### config.mk
export PLATFORM = asap7
export DESIGN_NAME = guard_patrol_sequencer
export DESIGN_NICKNAME = d
export VERILOG_FILES = /design/src/rtl/guard_patrol_sequencer.sv
export SDC_FILE = /design/constraint.sdc
export NUM_CORES = 1
export LEC_CHECK = 0
export ABC_AREA = 1
export BUFFER_PORTS_ARGS = -buffer_cell BUFx3_ASAP7_75t_R
export CAP_MARGIN = 20
export CORE_ASPECT_RATIO = 0.7
export CORE_UTILIZATION = 48
export CORNER = TC
export CTS_BUF_LIST = BUFx4_ASAP7_75t_R
export CTS_CLUSTER_SIZE = 28
export DETAILED_ROUTE_END_ITERATION = 10
export PLACE_DENSITY = 0.68
export SLEW_MARGIN = 5
export SYNTH_ARGS = -nofsm -noshare
export SYNTH_HDL_FRONTEND = slang
export SYNTH_SLANG_ARGS = --single-unit
### constraint.sdc
# times in ps, capacitances in fF
create_clock -name Clk -period 710 [get_ports Clk]
set_clock_uncertainty 10 [all_clocks]
set_input_delay 35.5 -clock Clk [delete_from_list [all_inputs] [get_ports Clk]]
set_output_delay 35.5 -clock Clk [all_outputs]
set_load 0.5 [all_outputs]
### src/rtl/guard_patrol_sequencer.sv
// Patrol sequencer for one guard sprite: walks a closed rectangle with holds between legs,
// drops into ALERT on a player sighting and resumes the interrupted leg afterwards.
//
// state  | meaning
// -------+---------------------------------------------
// START  | parked at reset position, waiting for first tick
// UP     | move leg, Y decreases
// HOLD1  | pause after UP
// RIGHT  | move leg, X increases
// HOLD2  | pause after RIGHT
// DOWN   | move leg, Y increases
// HOLD3  | pause after DOWN
// LEFT   | move leg, X decreases
// HOLD4  | pause after LEFT, then back to UP
// ALERT  | frozen, counting ticks since the last sighting
module guard_patrol_sequencer #(
  parameter int START_X     = 100,
  parameter int START_Y     = 200,
  parameter int LEG_TICKS   = 64,
  parameter int HOLD_TICKS  = 32,
  parameter int ALERT_TICKS = 120,
  parameter int SPEED       = 1,
  parameter int SIZE        = 16,
  parameter int VLEN        = 64,
  parameter int VHALF       = 16
) (
  input  logic       Clk,
  input  logic       Reset,
  input  logic       i_tick,
  input  logic       i_enable,
  input  logic       i_player_seen,
  output logic [9:0] o_GuardX,
  output logic [9:0] o_GuardY,
  output logic [2:0] o_direction_guard,
  output logic [2:0] o_facing,
  output logic [9:0] o_vision_startX,
  output logic [9:0] o_vision_startY,
  output logic [9:0] o_vision_endX,
  output logic [9:0] o_vision_endY,
  output logic       o_alert
);

  typedef enum logic [3:0] {
    S_START, S_UP, S_HOLD1, S_RIGHT, S_HOLD2,
    S_DOWN, S_HOLD3, S_LEFT, S_HOLD4, S_ALERT
  } state_t;

  localparam logic [2:0] D_IDLE  = 3'd0;
  localparam logic [2:0] D_UP    = 3'd1;
  localparam logic [2:0] D_DOWN  = 3'd2;
  localparam logic [2:0] D_LEFT  = 3'd3;
  localparam logic [2:0] D_RIGHT = 3'd4;

  localparam logic [9:0]  C_START_X = 10'(START_X);
  localparam logic [9:0]  C_START_Y = 10'(START_Y);
  localparam logic [9:0]  C_SPEED   = 10'(SPEED);
  localparam logic [15:0] C_LEG_TC  = 16'(LEG_TICKS - 1);
  localparam logic [15:0] C_HOLD_TC = 16'(HOLD_TICKS - 1);
  localparam logic [15:0] C_ALRT_TC = 16'(ALERT_TICKS - 1);

  localparam logic signed [10:0] C_VH   = 11'(VHALF);
  localparam logic signed [10:0] C_VL   = 11'(VLEN);
  localparam logic signed [10:0] C_SZ   = 11'(SIZE);
  localparam logic signed [10:0] C_SIDE = 11'(SIZE - 1 + VHALF);
  localparam logic signed [10:0] C_FAR  = 11'(SIZE - 1 + VLEN);
  localparam logic signed [10:0] C_XMAX = 11'sd639;
  localparam logic signed [10:0] C_YMAX = 11'sd479;

  function automatic logic [9:0] f_clamp(input logic signed [10:0] v,
                                         input logic signed [10:0] vmax);
    if (v < 11'sd0) return 10'd0;
    if (v > vmax)   return vmax[9:0];
    return v[9:0];
  endfunction

  // Packed as {startX, startY, endX, endY}
  function automatic logic [39:0] f_box(input logic [9:0] gx, input logic [9:0] gy,
                                        input logic [2:0] fc);
    logic signed [10:0] sx, sy, x0, x1, y0, y1;
    sx = signed'({1'b0, gx});
    sy = signed'({1'b0, gy});
    x0 = sx - C_VH;
    x1 = sx + C_SIDE;
    y0 = sy - C_VL;
    y1 = sy - 11'sd1;
    case (fc)
      D_DOWN: begin
        y0 = sy + C_SZ;
        y1 = sy + C_FAR;
      end
      D_LEFT: begin
        x0 = sx - C_VL;
        x1 = sx - 11'sd1;
        y0 = sy - C_VH;
        y1 = sy + C_SIDE;
      end
      D_RIGHT: begin
        x0 = sx + C_SZ;
        x1 = sx + C_FAR;
        y0 = sy - C_VH;
        y1 = sy + C_SIDE;
      end
      default: ;
    endcase
    return {f_clamp(x0, C_XMAX), f_clamp(y0, C_YMAX),
            f_clamp(x1, C_XMAX), f_clamp(y1, C_YMAX)};
  endfunction

  function automatic state_t f_next(input state_t s);
    case (s)
      S_UP:    return S_HOLD1;
      S_HOLD1: return S_RIGHT;
      S_RIGHT: return S_HOLD2;
      S_HOLD2: return S_DOWN;
      S_DOWN:  return S_HOLD3;
      S_HOLD3: return S_LEFT;
      S_LEFT:  return S_HOLD4;
      default: return S_UP;
    endcase
  endfunction

  function automatic logic [2:0] f_dir(input state_t s);
    case (s)
      S_UP:    return D_UP;
      S_RIGHT: return D_RIGHT;
      S_DOWN:  return D_DOWN;
      S_LEFT:  return D_LEFT;
      default: return D_IDLE;
    endcase
  endfunction

  state_t      r_state;
  state_t      r_saved_state;
  logic [15:0] r_tick_cnt;
  logic [15:0] r_saved_cnt;
  logic [15:0] r_alert_cnt;
  logic [9:0]  r_GuardX;
  logic [9:0]  r_GuardY;
  logic [2:0]  r_dir;
  logic [2:0]  r_facing;
  logic        r_alert;
  logic [39:0] r_vis;

  logic        w_act;
  logic [39:0] w_box;

  assign w_act = i_tick & i_enable;
  assign w_box = f_box(r_GuardX, r_GuardY, r_facing);

  always_ff @(posedge Clk or posedge Reset) begin
    if (Reset) begin
      r_state       <= S_START;
      r_saved_state <= S_START;
      r_tick_cnt    <= '0;
      r_saved_cnt   <= '0;
      r_alert_cnt   <= '0;
      r_GuardX      <= C_START_X;
      r_GuardY      <= C_START_Y;
      r_dir         <= D_IDLE;
      r_facing      <= D_UP;
      r_alert       <= 1'b0;
      r_vis         <= f_box(C_START_X, C_START_Y, D_UP);
    end else begin
      r_vis <= w_box;
      // A sighting outranks any tick in the same cycle; re-sighting only restarts the timeout.
      if (i_player_seen && r_state != S_START) begin
        r_alert_cnt <= '0;
        if (r_state != S_ALERT) begin
          r_saved_state <= r_state;
          r_saved_cnt   <= r_tick_cnt;
          r_state       <= S_ALERT;
          r_dir         <= D_IDLE;
          r_alert       <= 1'b1;
        end
      end else if (w_act) begin
        case (r_state)
          S_START: begin
            r_state    <= S_UP;
            r_dir      <= D_UP;
            r_facing   <= D_UP;
            r_tick_cnt <= '0;
          end
          S_UP, S_RIGHT, S_DOWN, S_LEFT: begin
            case (r_state)
              S_UP:    r_GuardY <= r_GuardY - C_SPEED;
              S_RIGHT: r_GuardX <= r_GuardX + C_SPEED;
              S_DOWN:  r_GuardY <= r_GuardY + C_SPEED;
              default: r_GuardX <= r_GuardX - C_SPEED;
            endcase
            if (r_tick_cnt == C_LEG_TC) begin
              r_tick_cnt <= '0;
              r_state    <= f_next(r_state);
              r_dir      <= D_IDLE;
            end else begin
              r_tick_cnt <= r_tick_cnt + 16'd1;
            end
          end
          S_HOLD1, S_HOLD2, S_HOLD3, S_HOLD4: begin
            if (r_tick_cnt == C_HOLD_TC) begin
              r_tick_cnt <= '0;
              r_state    <= f_next(r_state);
              r_dir      <= f_dir(f_next(r_state));
              r_facing   <= f_dir(f_next(r_state));
            end else begin
              r_tick_cnt <= r_tick_cnt + 16'd1;
            end
          end
          S_ALERT: begin
            if (r_alert_cnt == C_ALRT_TC) begin
              r_state     <= r_saved_state;
              r_tick_cnt  <= r_saved_cnt;
              r_dir       <= f_dir(r_saved_state);
              r_alert     <= 1'b0;
              r_alert_cnt <= '0;
            end else begin
              r_alert_cnt <= r_alert_cnt + 16'd1;
            end
          end
          default: r_state <= S_START;
        endcase
      end
    end
  end

  assign o_GuardX          = r_GuardX;
  assign o_GuardY          = r_GuardY;
  assign o_direction_guard = r_dir;
  assign o_facing          = r_facing;
  assign o_alert           = r_alert;
  assign o_vision_startX   = r_vis[39:30];
  assign o_vision_startY   = r_vis[29:20];
  assign o_vision_endX     = r_vis[19:10];
  assign o_vision_endY     = r_vis[9:0];

endmodule
### asap7_excerpts/config.mk
# Excerpt of asap7/config.mk
# The design's config.mk overrides what is set with ?=.
export DONT_USE_CELLS          = *x1p*_ASAP7* *xp*_ASAP7*
export DONT_USE_CELLS          += SDF* ICG*
export IO_PLACER_H             ?= M4
export IO_PLACER_V             ?= M5
export MIN_ROUTING_LAYER       ?= M2
export MIN_CLK_ROUTING_LAYER   ?= M4
export MAX_ROUTING_LAYER       ?= M7
### asap7_excerpts/tech.lef
# Excerpt of asap7/lef/asap7_tech_1x_201209.lef
LAYER M1
  TYPE ROUTING ;
  DIRECTION VERTICAL ;
  PITCH 0.036 ;
  WIDTH 0.018 ;
END M1
LAYER M2
  TYPE ROUTING ;
  DIRECTION HORIZONTAL ;
  WIDTH 0.018 ;
  PITCH 0.045 0.036 ;
END M2
LAYER M3
  TYPE ROUTING ;
  DIRECTION VERTICAL ;
  PITCH 0.036 ;
  WIDTH 0.018 ;
END M3
LAYER M4
  TYPE ROUTING ;
  DIRECTION HORIZONTAL ;
  PITCH 0.048 ;
  WIDTH 0.024 ;
END M4
LAYER M5
  TYPE ROUTING ;
  DIRECTION VERTICAL ;
  PITCH 0.048 ;
  WIDTH 0.024 ;
END M5
LAYER M6
  TYPE ROUTING ;
  DIRECTION HORIZONTAL ;
  PITCH 0.064 ;
  WIDTH 0.032 ;
END M6
LAYER M7
  TYPE ROUTING ;
  DIRECTION VERTICAL ;
  PITCH 0.064 ;
  WIDTH 0.032 ;
  TYPE ROUTING ;
  DIRECTION VERTICAL ;
END M7
# Excerpt of asap7/lef/asap7sc7p5t_28_R_1x_220121a.lef
SITE asap7sc7p5t
  CLASS CORE ;
  SIZE 0.054 BY 0.270 ;
END asap7sc7p5t
### asap7_excerpts/setRC.tcl
# Excerpt of asap7/setRC.tcl
# kohm/um and fF/um, for estimates until the routed wires are extracted.
set_layer_rc -layer M2 -resistance 4.62311E-02 -capacitance 1.84542E-01
set_layer_rc -layer M3 -resistance 3.63251E-02 -capacitance 1.53955E-01
set_layer_rc -layer M4 -resistance 2.03083E-02 -capacitance 1.89434E-01
set_layer_rc -layer M5 -resistance 1.93005E-02 -capacitance 1.71593E-01
set_layer_rc -layer M6 -resistance 1.18619E-02 -capacitance 1.76146E-01
set_layer_rc -layer M7 -resistance 1.25311E-02 -capacitance 1.47030E-01
set_wire_rc -signal -resistance 3.23151E-02 -capacitance 1.73323E-01
set_wire_rc -clock -resistance 5.13971E-02 -capacitance 1.44549E-01
### asap7_excerpts/cells.lib
/* An excerpt, not the whole library; the values are those that the flow read. Cells: for some kinds
   of gate, the type with the most total area after synthesis. Some cells of the worst setup path
   after synthesis are included. Delay tables are given for some arcs of that path, cut to the rows
   and columns near its slews and loads. Where several tables fit an arc's edges, the slowest sets
   its delay; tables that set no delay on this path are left out. Further tables are examples, with
   their first few index points only. All files have the units and conditions of the first.
   Everything else is left out. */
/* asap7/lib/NLDM/asap7sc7p5t_INVBUF_RVT_TT_nldm_220122.lib.gz */
library (asap7sc7p5t_INVBUF_RVT_TT_nldm_211120) {
  delay_model : table_lookup;
  capacitive_load_unit (1,ff);
  leakage_power_unit : "1pW";
  time_unit : "1ps";
  voltage_unit : "1V";
  nom_temperature : 25;
  nom_voltage : 0.7;
  operating_conditions (PVT_0P7V_25C) {
    process : 1;
    temperature : 25;
    voltage : 0.7;
  }
  lu_table_template (delay_template_7x7_x1) {
    variable_1 : input_net_transition;
    variable_2 : total_output_net_capacitance;
  }
  cell (INVx1_ASAP7_75t_R) {
    area : 0.04374;
    leakage_power () {
      value : 51.1588;
    }
    pin (Y) {
      direction : output;
      function : "!A";
      timing () {
        related_pin : "A";
        timing_sense : negative_unate;
        timing_type : combinational;
        cell_rise (delay_template_7x7_x1) {
          index_1 ("40, 80, 160");
          index_2 ("1.44, 2.88");
          values ( \
            "20.6986, 28.2361", \
            "28.1233, 38.7407", \
            "38.3047, 53.061" \
          );
        }
      }
    }
    pin (A) {
      direction : input;
      capacitance : 0.619928;
    }
  }
}
/* asap7/lib/NLDM/asap7sc7p5t_OA_RVT_TT_nldm_211120.lib.gz */
library (asap7sc7p5t_OA_RVT_TT_nldm_211120) {
  lu_table_template (delay_template_7x7_x1) {
    variable_1 : input_net_transition;
    variable_2 : total_output_net_capacitance;
  }
  cell (OAI21x1_ASAP7_75t_R) {
    area : 0.11664;
    pin (Y) {
      direction : output;
      function : "(!A1 * !A2) + (!B)";
      timing () {
        related_pin : "A2";
        timing_sense : negative_unate;
        timing_type : combinational;
        cell_fall (delay_template_7x7_x1) {
          index_1 ("5, 10, 20, 40");
          index_2 ("0.72, 1.44");
          values ( \
            "7.93771, 10.0274", \
            "9.15038, 11.2579", \
            "11.1191, 13.4981", \
            "14.0621, 16.9359" \
          );
        }
      }
    }
    pin (A1) {
      direction : input;
      capacitance : 1.1124;
    }
    pin (A2) {
      direction : input;
      capacitance : 0.952497;
    }
    pin (B) {
      direction : input;
      capacitance : 1.25069;
    }
  }
}
/* asap7/lib/NLDM/asap7sc7p5t_SEQ_RVT_TT_nldm_220123.lib */
library (asap7sc7p5t_SEQ_RVT_TT_nldm_220123) {
  power_lut_template (passive_power_template_7x1) {
    variable_1 : input_transition_time;
  }
  cell (DFFASRHQNx1_ASAP7_75t_R) {
    area : 0.37908;
    leakage_power () {
      value : 288.555;
    }
    pin (QN) {
      direction : output;
      function : "IQN";
    }
    pin (CLK) {
      direction : input;
      capacitance : 0.462899;
      internal_power () {
        when : "(!D * !RESETN * !SETN * !QN)";
        rise_power (passive_power_template_7x1) {
          index_1 ("5, 10");
          values ( \
            "0.267014, 0.264108" \
          );
        }
      }
    }
    pin (D) {
      direction : input;
      capacitance : 0.561679;
    }
    pin (RESETN) {
      direction : input;
      capacitance : 0.73979;
    }
    pin (SETN) {
      direction : input;
      capacitance : 1.07945;
    }
    ff (IQN,IQNN) {
      clear : "!SETN";
      clocked_on : "CLK";
      next_state : "!D";
      preset : "!RESETN";
    }
  }
}
/* asap7/lib/NLDM/asap7sc7p5t_SIMPLE_RVT_TT_nldm_211120.lib.gz */
library (asap7sc7p5t_SIMPLE_RVT_TT_nldm_211120) {
  lu_table_template (delay_template_7x7_x1) {
    variable_1 : input_net_transition;
    variable_2 : total_output_net_capacitance;
  }
  power_lut_template (power_template_7x7_x1) {
    variable_1 : input_transition_time;
    variable_2 : total_output_net_capacitance;
  }
  cell (NOR2x1_ASAP7_75t_R) {
    area : 0.08748;
    leakage_power () {
      value : 82.0628;
    }
    pin (Y) {
      direction : output;
      function : "(!A * !B)";
      timing () {
        related_pin : "A";
        timing_sense : negative_unate;
        timing_type : combinational;
        cell_rise (delay_template_7x7_x1) {
          index_1 ("20, 40, 80");
          index_2 ("0.72, 1.44, 2.88");
          values ( \
            "13.4771, 16.6966, 22.4117", \
            "16.7342, 20.6124, 27.3509", \
            "20.8504, 25.9927, 34.468" \
          );
        }
      }
      internal_power () {
        related_pin : "B";
        rise_power (power_template_7x7_x1) {
          index_1 ("5, 10");
          index_2 ("0.72, 1.44");
          values ( \
            "0.228081, 0.232551", \
            "0.22085, 0.227728" \
          );
        }
      }
    }
    pin (A) {
      direction : input;
      capacitance : 1.00136;
    }
    pin (B) {
      direction : input;
      capacitance : 1.01718;
    }
  }
  cell (XOR2x2_ASAP7_75t_R) {
    area : 0.16038;
    leakage_power () {
      value : 239.295;
    }
    pin (Y) {
      direction : output;
      function : "(A * !B) + (!A * B)";
      timing () {
        related_pin : "A";
        timing_sense : negative_unate;
        timing_type : combinational;
        when : "B";
        cell_rise (delay_template_7x7_x1) {
          index_1 ("5, 10, 20");
          index_2 ("1.44, 2.88, 5.76");
          values ( \
            "32.1664, 35.9781, 42.4961", \
            "33.7981, 37.603, 44.1245", \
            "37.0541, 40.8184, 47.3287" \
          );
        }
      }
    }
    pin (A) {
      direction : input;
      capacitance : 0.920837;
    }
    pin (B) {
      direction : input;
      capacitance : 0.972031;
    }
  }
}
== Yosys cells after proc, flatten, opt, wreduce, memory -nomap -nowiden ==
Cells that the tools add are included.
Cells by class
  add/sub/neg operators: 18
  magnitude comparators: 8
  eq/ne operators: 30
  mux-type cells: 68
  bitwise logic cells: 3
  reductions and logical operators: 23
Operators with widths (number)
  $mux W10: 16
  $mux W16: 7
  $pmux W11 S2: 4
  $pmux W16 S4: 1
  $add A10 B5 Y11 const B: 4
  $lt A11 B1 Y1 const B: 4
  $pmux W10 S2: 2
  $mux W4: 9
  $pmux W3 S4: 3
  $add A16 B1 Y16 const B: 2
  $eq A4 B3 Y1 const B: 8
  $pmux W4 S7: 1
  $add A10 B7 Y11 const B: 2
  $gt A11 B10 Y1 const B: 2
  $gt A11 B11 Y1 const B: 2
  $sub A10 B1 Y11 const B: 2
  $sub A10 B5 Y11 const B: 2
  $sub A10 B7 Y11 const B: 2
  $add A10 B1 Y10 const B: 2
  $reduce_and A4 Y1: 5
  $sub A10 B1 Y10 const B: 2
  $mux W3: 6
  $mux W1: 17
  $eq A16 B5 Y1 const B: 1
  25 further kinds: 44
Storage, ports and cells
  register bits: 123
  output and inout port bits: 67

== Longest topological paths before layout ==
  word-level depth: 12
  depth in mapped cells: 15
  mapped depth without buffers: 15

== Least setup slack after synthesis ==
Ideal clock, no wire load.
  path kind: reg2reg
  start point: reg r_state[0]
  end point: reg r_GuardX[9], in the netlist o_GuardX[9]
  library setup time: 18.9 ps
  arrival: 442.2 ps
  path slack: 238.8 ps
  stages on the path, launching flop included: 16
  cells stage by stage: DFFASRHQNx1 > INVx1 > NAND2x1 > INVx1 > NAND2x2 > INVx1 > AOI21x1 > FAx1 > INVx1 > FAx1 > NOR2x1 > AO22x1 > NOR2x1 > NOR2x1 > OAI21x1 > XOR2x2
On the way
  cells in the longest elaborated chain, start to end: 4
  elaborated cells on any way between the ends: 12
RTL lines
  start, declared: RTL line 132  | state_t r_state;
  start signal, assigned: RTL line 192  | r_state <= f_next(r_state);
  start signal, assigned: RTL line 201  | r_state <= f_next(r_state);
  start signal, assigned: RTL line 210  | r_state <= r_saved_state;
  $eq A4 B3 Y1 (tied with other cells): RTL line 176, 184
  $reduce_or A2 Y1 (no line) or $logic_and A1 B1 Y1 (tied branches)
  $not A1 Y1 (no line)
  $reduce_and A4 Y1 (no line)
  end signal, assigned: RTL line 186  | S_RIGHT: r_GuardX <= r_GuardX + C_SPEED;
  end signal, assigned: RTL line 188  | default: r_GuardX <= r_GuardX - C_SPEED;
  end, declared: RTL line 137  | logic [9:0] r_GuardX;
Parallel ways exist; a longest one is shown, timed or not.
A chain may end at the register's enable or synchronous reset.

== Worst setup path in the final report ==
  start point: reg r_state[3]
  end point: reg r_GuardY[7], in the netlist o_GuardY[7]
On the way
  cells in the longest elaborated chain, start to end: 4
  elaborated cells on any way between the ends: 11
RTL lines
  parallel branches: the longest is 4 deep, another holds $eq A4 B3 Y1
  end signal, assigned: RTL line 185  | S_UP: r_GuardY <= r_GuardY - C_SPEED;
  end signal, assigned: RTL line 187  | S_DOWN: r_GuardY <= r_GuardY + C_SPEED;
  end, declared: RTL line 138  | logic [9:0] r_GuardY;
Several ways; the timed one is not identified.

== Use of the excerpt's cells after synthesis ==
Instances and area
  DFFASRHQNx1: number 121, area of all instances 45.869 sq um
  NOR2x1: number 91, area of all instances 7.961 sq um
  XOR2x2: number 48, area of all instances 7.698 sq um
  INVx1: number 152, area of all instances 6.648 sq um
  OAI21x1: number 46, area of all instances 5.365 sq um
  other types (36): number 461, area of all instances 47.414 sq um
  all cells: number 919, area of all instances 120.956 sq um

== Cell delays on the worst setup path before layout ==
Ideal clock, no wire load.
Launch
  path kind: reg2reg
  launch clock arrival: 0.0 ps
Arc by arc
  DFFASRHQNx1: arc CLK to QN, edge in and out rise to rise, input slew 0.0 ps, fanout 5, load 4.02 fF, cell delay 68.9 ps
  INVx1: arc A to Y, edge in and out rise to fall, input slew 48.8 ps, fanout 5, load 4.05 fF, cell delay 31.1 ps
  NAND2x1: arc A to Y, edge in and out fall to rise, input slew 36.8 ps, fanout 3, load 1.52 fF, cell delay 24.7 ps
  INVx1: arc A to Y, edge in and out rise to fall, input slew 26.3 ps, fanout 3, load 3.70 fF, cell delay 23.1 ps
  NAND2x2: arc B to Y, edge in and out fall to rise, input slew 29.5 ps, fanout 11, load 10.48 fF, cell delay 35.9 ps
  INVx1: arc A to Y, edge in and out rise to fall, input slew 53.2 ps, fanout 6, load 5.31 fF, cell delay 37.2 ps
  AOI21x1: arc A2 to Y, edge in and out fall to rise, input slew 45.3 ps, fanout 1, load 1.49 fF, cell delay 22.4 ps
  FAx1: arc CI to CON, edge in and out rise to fall, input slew 26.0 ps, fanout 3, load 1.71 fF, cell delay 26.7 ps
  INVx1: arc A to Y, edge in and out fall to rise, input slew 41.8 ps, fanout 1, load 1.49 fF, cell delay 21.3 ps
  FAx1: arc CI to CON, edge in and out rise to fall, input slew 24.3 ps, fanout 2, load 1.47 fF, cell delay 24.8 ps
  NOR2x1: arc A to Y, edge in and out fall to rise, input slew 39.2 ps, fanout 2, load 1.35 fF, cell delay 20.0 ps
  AO22x1: arc B1 to Y, edge in and out rise to rise, input slew 20.7 ps, fanout 2, load 2.03 fF, cell delay 30.1 ps
  NOR2x1: arc B to Y, edge in and out rise to fall, input slew 24.3 ps, fanout 2, load 1.94 fF, cell delay 17.7 ps
  NOR2x1: arc B to Y, edge in and out fall to rise, input slew 19.2 ps, fanout 1, load 0.95 fF, cell delay 13.2 ps
  OAI21x1: arc A2 to Y, edge in and out rise to fall, input slew 15.8 ps, fanout 1, load 0.92 fF, cell delay 10.9 ps
  XOR2x2: arc A to Y, edge in and out fall to rise, input slew 18.7 ps, fanout 1, load 0.56 fF, cell delay 34.3 ps
At the end point
  arrival: 442.2 ps
  data required time: 681.1 ps
  path slack: 238.8 ps

==> impl_metrics.ini <==
[cts]
htree_levels = 4
cts_resized = 0
clkSinkCount = 121
worstSkewPairLatency_ps = 76
path_clk_slew_ps = 23
cts_buffer_depth = 2
cts_made_buffers = 17
clockRootBuffer = BUFx4
cts_tree = built

[global_routing]
grtUsageTotal_pct = 8.82
grt_max_degree = 70
grt_pass1_vias = 7389
grt_pass1_wl_microns = 3660
gr-total-overflow = 0

[pwr]
p_per_area_nw_per_um2 = 7080
p_leak_uw = 0.107
peakVddDrop_mv = 2.24

[synth]
ys_types = 41
synth_ff_type = DFFASRHQNx1
synth_seq_area_share_pct = 37.9
synth.avg_cell_area_sq_um = 0.132
synthArstFlopShare_pct = 100
syn-cell-area_sq_um = 121
synth_top_area_share_pct = 37.9
ys_ff_latch = 121
syn_inst = 919
synth_largest_area_cell = DFFASRHQNx1
synth.area.top_cells = DFFASRHQNx1 (38%), NOR2x1 (6.6%), XOR2x2 (6.4%)
synth.most_common_cell = INVx1
yosysWarnings = 1
netlist_top_cells_count = INVx1 (152), DFFASRHQNx1 (121), NOR2x1 (91)

[job]
max-cap-violations = 0

[cells_and_area]
nets = 1108
final_util_pct = 55.3
area_delta_synth_final_pct = 11.9
drive_gt1_share_pct = 23.4
antenna_cells = 0

[critical_path]
crit_arrival_ps = 581
critPathLaunchType = flop
path_delay_family = simple AND/OR/NAND/NOR gates
cp_cell_sequence = AND2x2 -> AND2x2 -> NOR2x2 -> INVx1 -> AND3x1 -> AND3x1 -> INVx1 -> OR3x1 -> OAI21x1
reg2reg_slack_ps = 172
setup.worst_path.end_class = flop
path_buf_inv = 2
worstReg2RegEnd = o_GuardY[7]
crit_slowest_cell = AND3x1
worst-r2r-cell-count = 9
critPathRequiredTime_ps = 753
rr_startpoint = r_state[3]
cp_slowest_stage_delay_ps = 90
critPathKind = flop to flop
cp_max_fo = 19

[drt]
via_per_inst = 6.90
via_count = 8305
drt_iter0_markers = 129
dr.pass1.iters = 4
wl_microns = 2230
wire_per_inst_microns = 1.85
route.detailed.drc = 0
ant_nets = 0

[floorplan]
dieArea_sq_um = 320
die_x_microns = 21.0
core_sq_um = 245
rows = 48
start_util_pct = 49.4
ioPinCount = 72
die_h_microns = 15.3

[sta]
rsz0062_at_grt = no
hold_violations = 0
period_share_pct = 75.8
slew_headroom_pct = 32.8
setup_tns_ps = 0
maxSlewViolCount = 0
fmax_mhz = 1860
final-setup-viol-count = 0
tightest_slew_ps = 215
fin_crit_ps = 538

[status]
status = complete, no violations

[placement]
routabilityCongestion = 0.581
port_buffers = 69
post-dp-hpwl_microns = 1660

[min_path]
hp-class = primary input to async pin
kinds of logic (layout without fill, tap and decap cells):
kind of cell             after synthesis  count (layout)  share of synthesized area (%)
buffers and inverters                199             267                           8.49
AO/OA/AOI/OAI                        218             218                           19.9
adder cells (fa/ha/maj)               10              10                           1.57
XOR/XNOR                              54              54                           7.16
AND/OR/NAND/NOR                      315             315                           24.9
flip-flops                           121             121                           37.9
other                                  2             123                         0.0723
final cells by class:
class                   count  area (sq um)
repair buffers             76          6.59
clock buffers              20          2.04
well taps                  96          2.80
fillers                  1357           110
tie cells                 123          5.38
flip-flops and latches    121          45.9
multi-input cells         597          64.7
inverters                 159          7.17
clock inverters            12         0.758
state kept, by name (all words and copies together), names as in the netlist:
signal / cells
o_GuardX: 10
o_GuardY: 10
o_alert: 1
o_direction_guard: 3
o_facing: 3
r_alert_cnt: 16
r_saved_cnt: 16
r_saved_state: 4
r_state: 4
r_tick_cnt: 16
r_vis: 38
how the worst max path moves through the flow:
stage	depth (start not counted)	slack, ps	startpoint	to
floorplan	1	171	Reset	o_GuardX[2]
global placement	9	195	r_state[3]	o_GuardY[7]
detailed placement	9	184	r_state[3]	o_GuardY[7]
CTS	9	182	r_state[3]	o_GuardY[7]
global route	9	160	r_state[3]	o_GuardY[7]
finish	9	172	r_state[3]	o_GuardY[7]
routing by layer:
layer | wire length, microns | global-route usage [%]
M5 | 43 | 1.94
M3 | 1010 | 15.9
M4 | 210 | 2.52
M2 | 972 | 23.1
M7 | 0 | 0
M6 | 0 | 0
through the flow:
step	hold slack [ps]	setup WS [ps]	power [uW]	std cells	instance area, sq um
after global placement	54.5	195	828	1168	132
final	9.86	172	958	1204	135
after floorplan	49.1	171	759	1040	126
after detailed placement	53.5	184	832	1168	132
after global routing	9.27	160	1000	1204	135
after CTS	0.0906	182	962	1203	135
repair_timing:
item	CTS	global route
hold endpoints to repair	49	13
setup endpoints to repair	0	0
hold buffers	3	1
setup buffers	0	0
where the power goes:
part / internal (uW) / switching (uW)
sequential: 260 / 61.9
combinational: 225 / 280
clock: 54.7 / 76.5
tightest hold or removal path: stages:
cell   delay (ps)
BUFx2          15
BUFx2          17
BUFx3          18
INVx4          46
placed cells by master (no fill, tap or decap), types with 2 or more instances in the layout:
cell	n
INVx1	151
OR4x1	7
AO21x1	64
XOR2x2	48
NAND2x1	67
AND2x2	35
INVx4	4
INVx3	3
AOI21x1	39
BUFx3	72
NAND3x1	12
AO22x1	3
INVx2	13
BUFx4	20
OAI21x1	46
AO221x1	2
FAx1	8
NOR2x2	7
NOR2x1	91
OR3x1	27
TIELOx1	2
TIEHIx1	121
NAND2x2	7
NOR3x1	9
OA211x2	7
BUFx2	4
AND3x1	48
OA21x2	29
AO32x1	2
AND4x1	2
OAI22x1	6
AOI22x1	17
MAJx2	2
DFFASRHQNx1	121
XNOR2x2	6
Power figures use the tool's default switching activity.
